===== config.mk =====
export PLATFORM = ihp-sg13g2
export DESIGN_NAME = div_arb
export DESIGN_NICKNAME = d
export VERILOG_FILES = /design/src/rtl/div_arb.sv
export SDC_FILE = /design/constraint.sdc
export NUM_CORES = 1
export LEC_CHECK = 0
export ABC_CLOCK_PERIOD_IN_PS = 1300
export BUFFER_PORTS_ARGS = -buffer_cell sg13g2_buf_2
export CAP_MARGIN = 40
export CORE_MARGIN = 24
export CORE_UTILIZATION = 30
export DETAILED_ROUTE_END_ITERATION = 6
export PLACE_DENSITY = 0.55
export SLEW_MARGIN = 20
export SYNTH_ARGS = -nofsm -noshare
export SYNTH_HDL_FRONTEND = slang
export SYNTH_SLANG_ARGS = --single-unit

===== constraint.sdc =====
create_clock -name clk -period 1.3 [get_ports clk]
set_clock_uncertainty 0.05 [all_clocks]
set_input_delay 0.13 -clock clk [delete_from_list [all_inputs] [get_ports clk]]
set_output_delay 0.13 -clock clk [all_outputs]
set_load 0.1 [all_outputs]

===== src/rtl/div_arb.sv =====
// div_arb: round-robin scheduler that shares one 16-bit divider between two requesters.
// Optional build macro DIV_ZERO_CHK_EN answers zero divisors locally without starting the divider.
module div_arb #(
    parameter int TMO_W = 5
) (
    input  logic        clk,
    input  logic        n_rst,
    input  logic        req0,
    input  logic        req1,
    input  logic [15:0] dvd0,
    input  logic [15:0] dvd1,
    input  logic [15:0] dvs0,
    input  logic [15:0] dvs1,
    output logic        gnt0,
    output logic        gnt1,
    output logic        done0,
    output logic        done1,
    output logic [31:0] rsp_data,
    output logic        rsp_err,
    output logic [15:0] div_M,
    output logic [15:0] div_Q,
    output logic        div_start,
    input  logic [31:0] div_result,
    input  logic        div_done,
    output logic        busy
);

    localparam logic [1:0] ST_IDLE  = 2'd0;
    localparam logic [1:0] ST_ISSUE = 2'd1;
    localparam logic [1:0] ST_WAIT  = 2'd2;
    localparam logic [1:0] ST_RESP  = 2'd3;

    localparam logic [TMO_W-1:0] WDOG_MAX = {TMO_W{1'b1}};
    localparam logic [TMO_W-1:0] WDOG_ONE = {{(TMO_W-1){1'b0}}, 1'b1};

    logic [1:0]       state_r;
    logic [1:0]       state_nxt_s;
    logic             owner_r;
    logic             last_r;
    logic             pick1_s;
    logic [15:0]      op_m_r;
    logic [15:0]      op_q_r;
    logic [TMO_W-1:0] wdog_r;
    logic [TMO_W-1:0] wdog_inc_s;
    logic             tmo_s;
    logic             start_ok_s;
    logic             zero_hit_s;
    logic             gnt0_r;
    logic             gnt1_r;
    logic             done0_r;
    logic             done1_r;
    logic             div_start_r;
    logic [31:0]      rsp_data_r;
    logic             rsp_err_r;

    assign wdog_inc_s = wdog_r + WDOG_ONE;
    assign tmo_s      = (wdog_inc_s == WDOG_MAX);

`ifdef DIV_ZERO_CHK_EN
    logic zero_r;

    // Flag a zero divisor in ISSUE; WAIT then completes it one cycle later without the divider
    always_ff @(posedge clk or negedge n_rst) begin
        if (!n_rst) begin
            zero_r <= 1'b0;
        end else if (state_r == ST_ISSUE) begin
            zero_r <= (op_m_r == 16'h0000);
        end else begin
            zero_r <= zero_r;
        end
    end

    assign start_ok_s = (op_m_r != 16'h0000);
    assign zero_hit_s = zero_r && (wdog_r == WDOG_ONE);
`else
    assign start_ok_s = 1'b1;
    assign zero_hit_s = 1'b0;
`endif

    // Round-robin pick: last_r is the requester served last, so the other one wins a tie
    always_comb begin
        pick1_s = 1'b0;
        if (req0 && req1) begin
            pick1_s = ~last_r;
        end else if (req1) begin
            pick1_s = 1'b1;
        end else begin
            pick1_s = 1'b0;
        end
    end

    // Next-state decode; a divider completion beats a coincident timeout
    always_comb begin
        state_nxt_s = state_r;
        case (state_r)
            ST_IDLE: begin
                if (req0 || req1) begin
                    state_nxt_s = ST_ISSUE;
                end else begin
                    state_nxt_s = ST_IDLE;
                end
            end
            ST_ISSUE: state_nxt_s = ST_WAIT;
            ST_WAIT: begin
                if (div_done || zero_hit_s || tmo_s) begin
                    state_nxt_s = ST_RESP;
                end else begin
                    state_nxt_s = ST_WAIT;
                end
            end
            ST_RESP: state_nxt_s = ST_IDLE;
            default: state_nxt_s = ST_IDLE;
        endcase
    end

    // Controller state, operand capture, pulses and response registers
    always_ff @(posedge clk or negedge n_rst) begin
        if (!n_rst) begin
            state_r     <= ST_IDLE;
            owner_r     <= 1'b0;
            last_r      <= 1'b1;
            op_m_r      <= 16'h0000;
            op_q_r      <= 16'h0000;
            wdog_r      <= {TMO_W{1'b0}};
            gnt0_r      <= 1'b0;
            gnt1_r      <= 1'b0;
            done0_r     <= 1'b0;
            done1_r     <= 1'b0;
            div_start_r <= 1'b0;
            rsp_data_r  <= 32'h0000_0000;
            rsp_err_r   <= 1'b0;
        end else begin
            state_r     <= state_nxt_s;
            gnt0_r      <= 1'b0;
            gnt1_r      <= 1'b0;
            done0_r     <= 1'b0;
            done1_r     <= 1'b0;
            div_start_r <= 1'b0;
            case (state_r)
                ST_IDLE: begin
                    if (req0 || req1) begin
                        owner_r <= pick1_s;
                        gnt0_r  <= ~pick1_s;
                        gnt1_r  <= pick1_s;
                        op_q_r  <= pick1_s ? dvd1 : dvd0;
                        op_m_r  <= pick1_s ? dvs1 : dvs0;
                    end
                end
                ST_ISSUE: begin
                    wdog_r      <= {TMO_W{1'b0}};
                    div_start_r <= start_ok_s;
                end
                ST_WAIT: begin
                    wdog_r <= wdog_inc_s;
                    if (div_done) begin
                        rsp_data_r <= div_result;
                        rsp_err_r  <= 1'b0;
                        done0_r    <= ~owner_r;
                        done1_r    <= owner_r;
                    end else if (zero_hit_s) begin
                        rsp_data_r <= {op_q_r, 16'hFFFF};
                        rsp_err_r  <= 1'b1;
                        done0_r    <= ~owner_r;
                        done1_r    <= owner_r;
                    end else if (tmo_s) begin
                        rsp_data_r <= 32'h0000_0000;
                        rsp_err_r  <= 1'b1;
                        done0_r    <= ~owner_r;
                        done1_r    <= owner_r;
                    end
                end
                ST_RESP: begin
                    last_r <= owner_r;
                end
                default: begin
                    last_r <= last_r;
                end
            endcase
        end
    end

    assign gnt0      = gnt0_r;
    assign gnt1      = gnt1_r;
    assign done0     = done0_r;
    assign done1     = done1_r;
    assign div_start = div_start_r;
    assign div_M     = op_m_r;
    assign div_Q     = op_q_r;
    assign rsp_data  = rsp_data_r;
    assign rsp_err   = rsp_err_r;
    assign busy      = (state_r != ST_IDLE);

endmodule


==> results of run 1 <==
-- power groups by stage --
| stage | Clock (mW) | Sequential [mW] | Combinational [mW] |
|---|---|---|---|
| 2_1_floorplan | 0 | 8.41 | 1.59 |
| 3_3_place_gp | 0 | 5.20 | 5.99 |
| 3_5_place_dp | 0 | 5.18 | 6.04 |
| 4_1_cts | 2.66 | 5.17 | 6.06 |
| 5_1_grt | 2.75 | 5.25 | 6.26 |
| 6_report | 2.61 | 5.16 | 5.99 |
-- Yosys cell counts, drive strengths merged --
cell    instances  share of area, %
nor2b           3              0.41
nand2b          6              0.81
a21oi           1              0.14
or2             1              0.14
nand2          29               3.2
nand4           1              0.16
nand3b          1              0.19
nor4            1              0.33
nor2            6              0.71
a22oi           1              0.16
dfrbpq         79                58
xor2            1              0.22
a21o            2              0.38
and3            1              0.19
and2           34               4.6
inv             5              0.41
o21ai           4              0.54
buf            18               5.2
mux2           78                21
nand3          22               3.0
-- cells by family after synthesis --
family / Yosys count / synth area share (%)
simple gates: 105 / 13.7
xor+xnor: 1 / 0.217
mux: 78 / 21.3
compound gates: 8 / 1.22
flops: 79 / 57.9
buf+inv: 23 / 5.62
-- stage by stage --
stage                     cells  setup slack [ps]  util (%)  hold WS [ps]
final                       531               111      44.0          29.9
after global routing        531              5.02      44.0          19.7
after CTS                   531               104      44.0          12.6
after detailed placement    493              84.8      39.0           236
after global placement      493               116      39.0           229
after floorplan             294              65.2         -           177
-- registers in the layout, summed over array words and instances (netlist names), 2 cells and up --
| signal | count |
|---|---|
| div_Q | 16 |
| div_M | 16 |
| wdog_r | 5 |
| state_r | 2 |
| rsp_data | 32 |
-- placed cells by master, fill, tap and decap left out, drive strengths merged, types with 2 or more instances in the layout --
| cell type | instances |
|---|---|
| o21ai | 4 |
| nand3 | 22 |
| nand2 | 29 |
| nand2b | 6 |
| nor2 | 6 |
| mux2 | 78 |
| and2 | 34 |
| dlygate4sd3 | 20 |
| dfrbpq | 79 |
| nor2b | 3 |
| a21o | 2 |
| inv | 6 |
| buf | 234 |
-- metal layers --
metal / part of all wire [%] / up-vias / wire (um) / track usage [%]
Metal4: 0.68 / 0 / 112 / 0
Metal5: 0 / - / 0 / 0
Metal3: 51 / 16 / 8390 / 10.3
Metal2: 49 / 1254 / 8000 / 12.7
Metal1: - / 1537 / - / -
-- final cells by class --
cell class,instances,area [um2]
clock buffers,17,749
flip-flops and latches,79,3870
repair buffers,237,2320
inverters,5,29.0
clock inverters,1,5.44
multi-input cells,192,2430
fillers,1246,12000
-- worst paths after layout --
path / start / to / slack [ps] / cells after the start
hold reg to reg: last_r / last_r / 240 / 2
setup reg to reg: wdog_r[1] / rsp_data[17] / 110 / 6
hold / removal: n_rst / wdog_r[4] / 30 / 1
max in group asynchronous: n_rst / rsp_data[25] / 770 / 3
setup / recovery: wdog_r[1] / rsp_data[17] / 110 / 6
min in group clk: div_result[20] / rsp_data[20] / 50 / 3
-- worst max-delay path, cell delays in order, from the launching register on --
cell and delay [ps]:
sg13g2_dfrbpq_1 200, sg13g2_nand3b_1 110, sg13g2_nor4_2 150, sg13g2_a21o_1 140, sg13g2_buf_8 100, sg13g2_buf_1 130
sg13g2_mux2_1 190
-- what timing repair did --
action	4_1_cts	5_1_grt
endpoints found under the setup margin	0	0
hold buffers	20	0
hold endpoints to repair	10	0
==> impl_results.html, run 1 <==
<table>
<tr><th>Metric</th><th>Value</th></tr>
<tr><th colspan="2">Run status</th></tr>
<tr><td>Result of the run</td><td>finished with violations</td></tr>
<tr><td>Violated checks</td><td>max-fanout violations</td></tr>
<tr><th colspan="2">Global routing</th></tr>
<tr><td>Total congestion overflow after global routing</td><td>0</td></tr>
<tr><td>Vias in the first global route</td><td>about 3,200</td></tr>
<tr><td>Total track usage</td><td>under 10%</td></tr>
<tr><td>Global-route wire length before repair</td><td>around 24,000 um</td></tr>
<tr><td>Antenna violations before repair</td><td>0</td></tr>
<tr><td>Largest net degree at the start of global routing</td><td>17</td></tr>
<tr><th colspan="2">STA</th></tr>
<tr><td>Final setup violation count</td><td>0</td></tr>
<tr><td>Tmin final</td><td>around 1200 ps</td></tr>
<tr><td>Least-Margin Pin Slew</td><td>291 ps</td></tr>
<tr><td>Final-report hold violation count</td><td>0</td></tr>
<tr><td>Total Neg Setup Slack</td><td>0 ps</td></tr>
<tr><td>RSZ-0062 raised after global routing</td><td>false</td></tr>
<tr><td>Slew Limit Headroom</td><td>88.4%</td></tr>
<tr><td>Max Transition Viols Final</td><td>0</td></tr>
<tr><td>Number of max-fanout violations in the final report</td><td>1</td></tr>
<tr><td>Fin crit share</td><td>roughly nine tenths</td></tr>
<tr><td>Peak Freq</td><td>around 0.84 GHz</td></tr>
<tr><th colspan="2">Clock network</th></tr>
<tr><td>Number of buffers inserted by post-CTS setup repair</td><td>0</td></tr>
<tr><td>Deepest level of the CTS H-tree</td><td>4</td></tr>
<tr><td>Clock Sinks</td><td>79</td></tr>
<tr><td>Insertion delay to the later sink of the worst-skew pair</td><td>just under 300 ps</td></tr>
<tr><td>Clock transition at the registers of the reported paths</td><td>roughly 30 ps</td></tr>
<tr><td>CTS Buf Count</td><td>17</td></tr>
<tr><td>Master cell of the clock root buffer</td><td>sg13g2_buf_8</td></tr>
<tr><td>CTS tree</td><td>built</td></tr>
<tr><td>Maximum buffer depth of the clock tree</td><td>2</td></tr>
<tr><td>Cells resized by post-CTS repair</td><td>0</td></tr>
<tr><th colspan="2">Placement</th></tr>
<tr><td>Routability-driven placement congestion ratio</td><td>about 0.58</td></tr>
<tr><td>Final HPWL DP</td><td>13,400 um</td></tr>
<tr><td>Port buffer count</td><td>around 170</td></tr>
<tr><td>Placed cell area</td><td>around 8300 um2</td></tr>
<tr><th colspan="2">Detailed routing</th></tr>
<tr><td>Drt initial violations</td><td>89</td></tr>
<tr><td>Routed wire length per instance</td><td>between 30 and 40 um</td></tr>
<tr><td>Via count</td><td>around 2,800</td></tr>
<tr><td>Number of DRC violations after detailed routing</td><td>0</td></tr>
<tr><td>Vias/cell</td><td>approximately 5.3</td></tr>
<tr><td>Antenna Violating Nets Remaining</td><td>0</td></tr>
<tr><td>Routed wire length</td><td>between 15,000 and 20,000 um</td></tr>
<tr><td>1st-pass router iterations</td><td>4</td></tr>
<tr><th colspan="2">Critical path</th></tr>
<tr><td>Category of the worst setup path launch point</td><td>register</td></tr>
<tr><td>Worst EP arrival</td><td>1310 ps</td></tr>
<tr><td>Top fanout value on the critical path</td><td>8</td></tr>
<tr><td>Endpoint required time on the critical path</td><td>about 1400 ps</td></tr>
<tr><td>Crit path kind</td><td>reg2reg</td></tr>
<tr><td>Critical path capture point type</td><td>register</td></tr>
<tr><th colspan="2">Finish</th></tr>
<tr><td>Non-Filler Cell Area, Final</td><td>between 9000 and 10,000 um2</td></tr>
<tr><td># nets final</td><td>around 630</td></tr>
<tr><td>Share of post-route cells with drive strength above 1</td><td>about two fifths</td></tr>
<tr><td>Layout overhead on the synthesized area</td><td>40.9%</td></tr>
<tr><td>Number of antenna cells inserted</td><td>0</td></tr>
<tr><th colspan="2">Floorplan</th></tr>
<tr><td>Area of the core</td><td>between 20,000 and 25,000 um2</td></tr>
<tr><td>Effective utilization at floorplan</td><td>~31%</td></tr>
<tr><td>Height of the die</td><td>197 um</td></tr>
<tr><td>I/O pin total</td><td>172</td></tr>
<tr><td>Num rows</td><td>38</td></tr>
<tr><td>Total Die Area</td><td>between 30,000 and 40,000 um2</td></tr>
<tr><td>Number of tapcells</td><td>0</td></tr>
<tr><td>Die extent in x</td><td>about 200 um</td></tr>
<tr><th colspan="2">Pwr</th></tr>
<tr><td>Proportion of power drawn by the clock network</td><td>about a fifth</td></tr>
<tr><td>Overall Power</td><td>13.8 mW</td></tr>
<tr><td>Worst VDD drop</td><td>~15,000 uV</td></tr>
<tr><td>Comb pwr share</td><td>43.6%</td></tr>
<tr><td>Power share of the sequential group</td><td>a little under two fifths</td></tr>
<tr><td>Net switching share of the total power</td><td>39.7%</td></tr>
<tr><td>Internal</td><td>8.29 mW</td></tr>
<tr><td>Pwr Density</td><td>1460 nW/um2</td></tr>
<tr><td>Standby leakage power</td><td>between 800 and 900 nW</td></tr>
<tr><td>Net switching power</td><td>around 5.5 mW</td></tr>
<tr><th colspan="2">Synthesis</th></tr>
<tr><td>Mapped Cells</td><td>294</td></tr>
<tr><td>Syn Std Cell Area</td><td>roughly 6700 um2</td></tr>
<tr><td>Count of yosys warnings during synthesis</td><td>1</td></tr>
<tr><td>Sequential share of the synthesized area</td><td>57.9%</td></tr>
<tr><td>Number of distinct library cells after synthesis</td><td>25</td></tr>
<tr><td>Post-synthesis sequential element count</td><td>79</td></tr>
<tr><td>Mean instance size in the synthesized netlist</td><td>approximately 23 um2</td></tr>
<tr><td>Net count of the mapped netlist</td><td>roughly 400</td></tr>
<tr><th colspan="2">Worst hold path</th></tr>
<tr><td>Classification of the worst-slack hold path</td><td>in2async</td></tr>
<tr><th colspan="2">Flow run</th></tr>
<tr><td>Max-cap violations</td><td>0</td></tr>
</table>
Power figures use the tool's default switching activity.
==> inputs of run 2 (changes only) <==
CORE_ASPECT_RATIO = 1.75   (was default)
==> impl_results.html, run 2 (synthesis results as in run 1) <==
<table>
<tr><th>Metric</th><th>Value</th></tr>
<tr><th colspan="2">Run status</th></tr>
<tr><td>Result of the run</td><td>finished with violations (unchanged)</td></tr>
<tr><td>Violated checks</td><td>max-fanout violations (unchanged)</td></tr>
<tr><th colspan="2">STA</th></tr>
<tr><td>Peak Freq</td><td>0.814 GHz (was 0.841 GHz)</td></tr>
<tr><td>Fin crit share</td><td>94.5% (was 91.5%)</td></tr>
<tr><td>Final-report hold violation count</td><td>0 (unchanged)</td></tr>
<tr><td>Least-Margin Pin Slew</td><td>243 ps (was 291 ps)</td></tr>
<tr><td>RSZ-0062 raised after global routing</td><td>false (unchanged)</td></tr>
<tr><td>Slew Limit Headroom</td><td>90.3% (was 88.4%)</td></tr>
<tr><td>Max Transition Viols Final</td><td>0 (unchanged)</td></tr>
<tr><td>Tmin final</td><td>1230 ps (was 1190 ps)</td></tr>
<tr><td>Post-route worst setup slack</td><td>71.8 ps (was 111 ps)</td></tr>
<tr><td>Number of max-fanout violations in the final report</td><td>1 (unchanged)</td></tr>
<tr><td>Final setup violation count</td><td>0 (unchanged)</td></tr>
<tr><td>Total Neg Setup Slack</td><td>0 ps (unchanged)</td></tr>
<tr><th colspan="2">Finish</th></tr>
<tr><td>Most frequent cells in the layout</td><td>sg13g2_buf_2, sg13g2_dfrbpq_1, sg13g2_mux2_1 (unchanged)</td></tr>
<tr><td>Share of post-route cells with drive strength above 1</td><td>39.8% (was 39.9%)</td></tr>
<tr><td>Fillers</td><td>1,265 (was 1,246)</td></tr>
<tr><td>Area occupied by multi-input gates</td><td>2430 um2 (unchanged)</td></tr>
<tr><td>Number of antenna cells inserted</td><td>0 (unchanged)</td></tr>
<tr><td>Flip-flop count of the largest register, all copies and words added</td><td>32 (unchanged)</td></tr>
<tr><td>Layout overhead on the synthesized area</td><td>40.5% (was 40.9%)</td></tr>
<tr><td># nets final</td><td>634 (was 633)</td></tr>
<tr><td>Flip-flop and latch area</td><td>3870 um2 (unchanged)</td></tr>
<tr><td>Utilization after layout</td><td>43.2% (was 44.0%)</td></tr>
<tr><td>Most frequent standard cell in the layout excluding fill and tap cells</td><td>sg13g2_buf_2 (unchanged)</td></tr>
<tr><th colspan="2">Worst hold path</th></tr>
<tr><td>Classification of the worst-slack hold path</td><td>in2reg (was in2async)</td></tr>
<tr><th colspan="2">Critical path</th></tr>
<tr><td>Category of the worst setup path launch point</td><td>register (unchanged)</td></tr>
<tr><td>Critical path buffers and inverters</td><td>3 (was 2)</td></tr>
<tr><td>Endpoint required time on the critical path</td><td>1430 ps (was 1420 ps)</td></tr>
<tr><td>Critical path capture point type</td><td>register (unchanged)</td></tr>
<tr><td>Register-to-Register Setup Slack</td><td>70 ps (was 110 ps)</td></tr>
<tr><td>Cells traversed along the worst timing path</td><td>buf_1 -&gt; nor2b_1 -&gt; a21o_1 -&gt; buf_8 -&gt; buf_2 -&gt; mux2_1 (was nand3b_1 -&gt; nor4_2 -&gt; a21o_1 -&gt; buf_8 -&gt; buf_1 -&gt; mux2_1)</td></tr>
<tr><td>Worst EP arrival</td><td>1350 ps (was 1310 ps)</td></tr>
<tr><td>Slowest cell delay on critical path</td><td>230 ps (was 200 ps)</td></tr>
<tr><td>Family of cells with the greatest summed delay on the critical path</td><td>buffers and inverters (was simple AND/OR/NAND/NOR gates)</td></tr>
<tr><td>Slowest CP cell</td><td>sg13g2_dfrbpq_1 (unchanged)</td></tr>
<tr><td>Top fanout value on the critical path</td><td>8 (unchanged)</td></tr>
<tr><td>Crit path kind</td><td>reg2reg (unchanged)</td></tr>
<tr><th colspan="2">Floorplan</th></tr>
<tr><td>Number of tapcells</td><td>0 (unchanged)</td></tr>
<tr><td>Num rows</td><td>51 (was 38)</td></tr>
<tr><td>I/O pin total</td><td>172 (unchanged)</td></tr>
<tr><td>Effective utilization at floorplan</td><td>30.7% (was 31.3%)</td></tr>
<tr><td>Area of the core</td><td>21,700 um2 (was 21,400 um2)</td></tr>
<tr><td>Height of the die</td><td>245 um (was 197 um)</td></tr>
<tr><td>Total Die Area</td><td>39,500 um2 (was 38,900 um2)</td></tr>
<tr><td>Die extent in x</td><td>161 um (was 197 um)</td></tr>
<tr><th colspan="2">Pwr</th></tr>
<tr><td>Pwr Density</td><td>1470 nW/um2 (was 1460 nW/um2)</td></tr>
<tr><td>Worst VDD drop</td><td>13,400 uV (was 14,700 uV)</td></tr>
<tr><td>Standby leakage power</td><td>854 nW (was 828 nW)</td></tr>
<tr><td>Overall Power</td><td>13.8 mW (about the same)</td></tr>
<tr><th colspan="2">Detailed routing</th></tr>
<tr><td>1st-pass router iterations</td><td>4 (unchanged)</td></tr>
<tr><td>Routed wire length per instance</td><td>31.4 um (was 31.1 um)</td></tr>
<tr><td>Via count</td><td>2,849 (was 2,807)</td></tr>
<tr><td>Antenna Violating Nets Remaining</td><td>0 (unchanged)</td></tr>
<tr><td>Drt initial violations</td><td>75 (was 89)</td></tr>
<tr><td>Vias/cell</td><td>5.36 (was 5.29)</td></tr>
<tr><td>Number of DRC violations after detailed routing</td><td>0 (unchanged)</td></tr>
<tr><td>Routed wire length</td><td>16,700 um (was 16,500 um)</td></tr>
<tr><th colspan="2">Clock network</th></tr>
<tr><td>CTS Buf Count</td><td>17 (unchanged)</td></tr>
<tr><td>Insertion delay to the later sink of the worst-skew pair</td><td>290 ps (about the same)</td></tr>
<tr><td>Master cell of the clock root buffer</td><td>sg13g2_buf_8 (unchanged)</td></tr>
<tr><td>Clock transition at the registers of the reported paths</td><td>30 ps (about the same)</td></tr>
<tr><td>Clock Sinks</td><td>79 (unchanged)</td></tr>
<tr><td>Hold-fix buffer count after cts</td><td>20 (unchanged)</td></tr>
<tr><td>Maximum buffer depth of the clock tree</td><td>2 (unchanged)</td></tr>
<tr><td>CTS tree</td><td>built (unchanged)</td></tr>
<tr><td>Cells resized by post-CTS repair</td><td>0 (unchanged)</td></tr>
<tr><td>Deepest level of the CTS H-tree</td><td>4 (unchanged)</td></tr>
<tr><td>Number of buffers inserted by post-CTS setup repair</td><td>0 (unchanged)</td></tr>
<tr><th colspan="2">Placement</th></tr>
<tr><td>Port buffer count</td><td>171 (unchanged)</td></tr>
<tr><td>Routability-driven placement congestion ratio</td><td>0.588 (was 0.575)</td></tr>
<tr><td>Pre-CTS WS</td><td>71.7 ps (was 84.8 ps)</td></tr>
<tr><td>Final HPWL DP</td><td>13,900 um (was 13,400 um)</td></tr>
<tr><th colspan="2">Global routing</th></tr>
<tr><td>Vias in the first global route</td><td>3,333 (was 3,172)</td></tr>
<tr><td>Total track usage</td><td>5.81% (was 5.72%)</td></tr>
<tr><td>Global-route wire length before repair</td><td>24,700 um (was 23,900 um)</td></tr>
<tr><td>Total congestion overflow after global routing</td><td>0 (unchanged)</td></tr>
<tr><td>Largest net degree at the start of global routing</td><td>17 (unchanged)</td></tr>
<tr><td>Antenna violations before repair</td><td>0 (unchanged)</td></tr>
<tr><th colspan="2">Flow run</th></tr>
<tr><td>Max-cap violations</td><td>0 (unchanged)</td></tr>
</table>
run 2: changes by cell type in the layout (fill, tap and decap cells not counted):
cell / before / now
sg13g2_buf_8: 6 / 3
sg13g2_buf_1: 30 / 31
sg13g2_buf_4: 2 / 4
sg13g2_buf_2: 180 / 181
run 2: metal layers:
layer	part of all wire, %	track usage [%]	wire length, um
Metal5	0	0	0
Metal2	46	12.4	7740
Metal3	53	10.9	8880
Metal4	0.47	0	79
run 2: area by class of cell:
type | instances | share of cell area, %
multi-input cells | 192 | 25.9
repair buffers | 238 | 24.5
clock buffers | 17 | 7.98
flip-flops and latches | 79 | 41.2
clock inverters | 1 | 0.0580
inverters | 5 | 0.309
run 2: where the power goes:
part           internal, mW  switching, mW  total, mW
registers              4.80          0.375       5.18
logic                  1.63           4.35       5.98
clock network          1.84          0.762       2.60
total                  8.27           5.49       13.8
run 2: final timing paths:
| check | cells past startpoint | start | end |
|---|---|---|---|
| max | 6 | state_r[1] | rsp_data[1] |
| max reg2reg | 6 | state_r[1] | rsp_data[1] |
| max in group asynchronous | 3 | n_rst | div_M[13] |
| min in group asynchronous | 2 | n_rst | rsp_data[19] |
| min | 3 | div_result[10] | rsp_data[10] |
| min reg2reg | 1 | owner_r | done0 |
run 2: stage by stage:
stage | cells | hold WS [ps] | area [um2]
3_5_place_dp | 494 | 228 | 8310
4_1_cts | 532 | 17.6 | 9390
5_1_grt | 532 | 19.2 | 9390
6_report | 532 | 48.1 | 9390
2_1_floorplan | 294 | 177 | 6680
3_3_place_gp | 494 | 221 | 8310
run 2: worst reg2reg max path: stages (launching register included):
cell and delay (ps):
sg13g2_dfrbpq_1 230, sg13g2_buf_1 140, sg13g2_nor2b_1 130, sg13g2_a21o_1 150, sg13g2_buf_8 100, sg13g2_buf_2 140, sg13g2_mux2_1 180
==> inputs of run 3 (changes only) <==
PLACE_DENSITY = 0.52   (was 0.55)
==> impl_results.html, run 3 (synthesis results as in run 1) <==
<table>
<tr><th>Metric</th><th>Value</th></tr>
<tr><th colspan="2">Floorplan</th></tr>
<tr><td>Effective utilization at floorplan</td><td>30.7% (unchanged)</td></tr>
<tr><td>Number of tapcells</td><td>0 (unchanged)</td></tr>
<tr><td>I/O pin total</td><td>172 (unchanged)</td></tr>
<tr><td>Num rows</td><td>51 (unchanged)</td></tr>
<tr><td>Height of the die</td><td>245 um (unchanged)</td></tr>
<tr><td>Die extent in x</td><td>161 um (unchanged)</td></tr>
<tr><td>Total Die Area</td><td>39,500 um2 (unchanged)</td></tr>
<tr><td>Area of the core</td><td>21,700 um2 (unchanged)</td></tr>
<tr><th colspan="2">STA</th></tr>
<tr><td>Total Neg Setup Slack</td><td>0 ps (unchanged)</td></tr>
<tr><td>Slew Limit Headroom</td><td>90.8% (was 90.3%)</td></tr>
<tr><td>Least-Margin Pin Slew</td><td>232 ps (was 243 ps)</td></tr>
<tr><td>Tmin final</td><td>1200 ps (was 1230 ps)</td></tr>
<tr><td>Max Transition Viols Final</td><td>0 (unchanged)</td></tr>
<tr><td>Peak Freq</td><td>0.830 GHz (was 0.814 GHz)</td></tr>
<tr><td>Final-report hold violation count</td><td>0 (unchanged)</td></tr>
<tr><td>Fin crit share</td><td>92.7% (was 94.5%)</td></tr>
<tr><td>Final setup violation count</td><td>0 (unchanged)</td></tr>
<tr><td>RSZ-0062 raised after global routing</td><td>false (unchanged)</td></tr>
<tr><td>Post-Route Hold Slack</td><td>20.9 ps (was 48.1 ps)</td></tr>
<tr><td>Number of max-fanout violations in the final report</td><td>1 (unchanged)</td></tr>
<tr><th colspan="2">Detailed routing</th></tr>
<tr><td>Number of DRC violations after detailed routing</td><td>0 (unchanged)</td></tr>
<tr><td>Via count</td><td>2,837 (was 2,849)</td></tr>
<tr><td>Wire length on Metal2</td><td>6850 um (was 7740 um)</td></tr>
<tr><td>Antenna Violating Nets Remaining</td><td>0 (unchanged)</td></tr>
<tr><td>Drt initial violations</td><td>83 (was 75)</td></tr>
<tr><td>Metal4 wire length</td><td>46 um (was 79 um)</td></tr>
<tr><td>Routed wire length</td><td>16,600 um (was 16,700 um)</td></tr>
<tr><td>Routed wire length per instance</td><td>31.4 um (about the same)</td></tr>
<tr><td>Vias/cell</td><td>5.38 (was 5.36)</td></tr>
<tr><td>1st-pass router iterations</td><td>4 (unchanged)</td></tr>
<tr><td>Metal3 wirelength from detailed routing</td><td>9660 um (was 8880 um)</td></tr>
<tr><th colspan="2">Critical path</th></tr>
<tr><td>Category of the worst setup path launch point</td><td>register (unchanged)</td></tr>
<tr><td>Critical path capture point type</td><td>register (unchanged)</td></tr>
<tr><td>Worst EP arrival</td><td>1330 ps (was 1350 ps)</td></tr>
<tr><td>Crit path kind</td><td>reg2reg (unchanged)</td></tr>
<tr><td>Top fanout value on the critical path</td><td>8 (unchanged)</td></tr>
<tr><td>Endpoint required time on the critical path</td><td>1430 ps (about the same)</td></tr>
<tr><td>Register-to-Register Setup Slack</td><td>100 ps (was 70 ps)</td></tr>
<tr><td>Slowest cell delay on critical path</td><td>200 ps (was 230 ps)</td></tr>
<tr><td>Critical path buffers and inverters</td><td>3 (unchanged)</td></tr>
<tr><td>Library cell appearing most often on the critical path</td><td>sg13g2_buf_2</td></tr>
<tr><td>Cells traversed along the worst timing path</td><td>buf_2 -&gt; nor2b_2 -&gt; a21o_1 -&gt; buf_8 -&gt; buf_2 -&gt; mux2_1 (was buf_1 -&gt; nor2b_1 -&gt; a21o_1 -&gt; buf_8 -&gt; buf_2 -&gt; mux2_1)</td></tr>
<tr><td>Family of cells with the greatest summed delay on the critical path</td><td>buffers and inverters (unchanged)</td></tr>
<tr><td>Slowest CP cell</td><td>sg13g2_dfrbpq_1 (unchanged)</td></tr>
<tr><th colspan="2">Clock network</th></tr>
<tr><td>Clock Sinks</td><td>79 (unchanged)</td></tr>
<tr><td>Deepest level of the CTS H-tree</td><td>4 (unchanged)</td></tr>
<tr><td>Master cell of the clock root buffer</td><td>sg13g2_buf_8 (unchanged)</td></tr>
<tr><td>CTS Buf Count</td><td>17 (unchanged)</td></tr>
<tr><td>Number of buffers inserted by post-CTS setup repair</td><td>0 (unchanged)</td></tr>
<tr><td>Maximum buffer depth of the clock tree</td><td>2 (unchanged)</td></tr>
<tr><td>Clock transition at the registers of the reported paths</td><td>30 ps (about the same)</td></tr>
<tr><td>Insertion delay to the later sink of the worst-skew pair</td><td>290 ps (about the same)</td></tr>
<tr><td>CTS tree</td><td>built (unchanged)</td></tr>
<tr><th colspan="2">Worst hold path</th></tr>
<tr><td>Classification of the worst-slack hold path</td><td>in2async (was in2reg)</td></tr>
<tr><th colspan="2">Finish</th></tr>
<tr><td># nets final</td><td>629 (was 634)</td></tr>
<tr><td>Area occupied by multi-input gates</td><td>2440 um2 (was 2430 um2)</td></tr>
<tr><td>Layout overhead on the synthesized area</td><td>41.0% (was 40.5%)</td></tr>
<tr><td>Most frequent cells in the layout</td><td>sg13g2_buf_2, sg13g2_dfrbpq_1, sg13g2_mux2_1 (unchanged)</td></tr>
<tr><td>Flip-flop count of the largest register, all copies and words added</td><td>32 (unchanged)</td></tr>
<tr><td>Share of post-route cells with drive strength above 1</td><td>41.0% (was 39.8%)</td></tr>
<tr><td>Fillers</td><td>1,280 (was 1,265)</td></tr>
<tr><td>Utilization after layout</td><td>43.3% (was 43.2%)</td></tr>
<tr><td>Most frequent standard cell in the layout excluding fill and tap cells</td><td>sg13g2_buf_2 (unchanged)</td></tr>
<tr><td>Number of antenna cells inserted</td><td>0 (unchanged)</td></tr>
<tr><td>Flip-flop and latch area</td><td>3870 um2 (unchanged)</td></tr>
<tr><td>Final non-filler cell total</td><td>527 (was 532)</td></tr>
<tr><th colspan="2">Placement</th></tr>
<tr><td>Port buffer count</td><td>171 (unchanged)</td></tr>
<tr><td>Final HPWL DP</td><td>13,900 um (about the same)</td></tr>
<tr><td>Cell Count Post-Placement</td><td>489 (was 494)</td></tr>
<tr><td>Routability-driven placement congestion ratio</td><td>0.595 (was 0.588)</td></tr>
<tr><th colspan="2">Run status</th></tr>
<tr><td>Result of the run</td><td>finished with violations (unchanged)</td></tr>
<tr><td>Violated checks</td><td>max-fanout violations (unchanged)</td></tr>
<tr><th colspan="2">Flow run</th></tr>
<tr><td>Max-cap violations</td><td>0 (unchanged)</td></tr>
<tr><th colspan="2">Pwr</th></tr>
<tr><td>Proportion of power drawn by the clock network</td><td>18.9% (about the same)</td></tr>
<tr><td>Net switching power</td><td>5.51 mW (was 5.49 mW)</td></tr>
<tr><td>Standby leakage power</td><td>850 nW (was 854 nW)</td></tr>
<tr><td>Net switching share of the total power</td><td>39.8% (was 39.9%)</td></tr>
<tr><td>Comb pwr share</td><td>43.7% (was 43.5%)</td></tr>
<tr><td>Worst VDD drop</td><td>11,800 uV (was 13,400 uV)</td></tr>
<tr><td>Power share of the sequential group</td><td>37.4% (was 37.6%)</td></tr>
<tr><td>Pwr Density</td><td>1470 nW/um2 (about the same)</td></tr>
<tr><td>Internal</td><td>8.32 mW (was 8.27 mW)</td></tr>
<tr><th colspan="2">Global routing</th></tr>
<tr><td>Total congestion overflow after global routing</td><td>0 (unchanged)</td></tr>
<tr><td>Global-route wire length before repair</td><td>24,600 um (was 24,700 um)</td></tr>
<tr><td>Antenna violations before repair</td><td>0 (unchanged)</td></tr>
<tr><td>Total track usage</td><td>5.79% (was 5.81%)</td></tr>
<tr><td>Vias in the first global route</td><td>3,353 (was 3,333)</td></tr>
<tr><td>Largest net degree at the start of global routing</td><td>17 (unchanged)</td></tr>
</table>
==> run 3: cell types whose count changed in the layout (fill, tap and decap cells not counted), sizes merged <==
cell	delta
buf	-5
==> run 3: worst paths after layout <==
path	startpoint	endpoint	cells after the start
hold / removal	n_rst	rsp_data[12]	1
min in group clk	div_result[10]	rsp_data[10]	3
setup / recovery	state_r[1]	rsp_data[5]	6
setup reg to reg	state_r[1]	rsp_data[5]	6
max in group asynchronous	n_rst	rsp_data[19]	3
hold reg to reg	last_r	last_r	2
==> run 3: final cells by class <==
cell class	count	area share [%]
clock buffers	17	7.95
clock inverters	1	0.0578
inverters	5	0.308
multi-input cells	192	25.9
flip-flops and latches	79	41.1
repair buffers	233	24.7
==> run 3: power by group through the flow <==
stage               Clock [mW]  Sequential (mW)  Combinational, mW
finish                    2.62             5.17               6.05
global route              2.76             5.27               6.32
CTS                       2.67             5.19               6.10
detailed placement           0             5.19               6.08
global placement             0             5.19               6.04
floorplan                    0             8.41               1.59
==> run 3: layer usage <==
layer	vias up	share of wire, %	GRT usage, %
Metal4	0	0.28	0
Metal1	1531	-	-
Metal3	10	58	11.8
Metal5	-	0	0
Metal2	1296	41	11.2
==> run 3: repair_timing <==
| action | in CTS | in global routing |
|---|---|---|
| hold endpoints to repair | 10 | 0 |
| setup endpoints to repair | 0 | 9 |
| hold buffers | 20 | 0 |
| resized for setup | 0 | 2 |
==> run 3: metrics by stage <==
stage          power [mW]  instance area [um2]  setup slack [ps]
3_3_place_gp         11.2                 8330               102
2_1_floorplan        10.0                 6680              65.2
3_5_place_dp         11.3                 8330              65.5
5_1_grt              14.4                 9420              5.63
6_report             13.8                 9420              95.4
4_1_cts              14.0                 9410              58.8
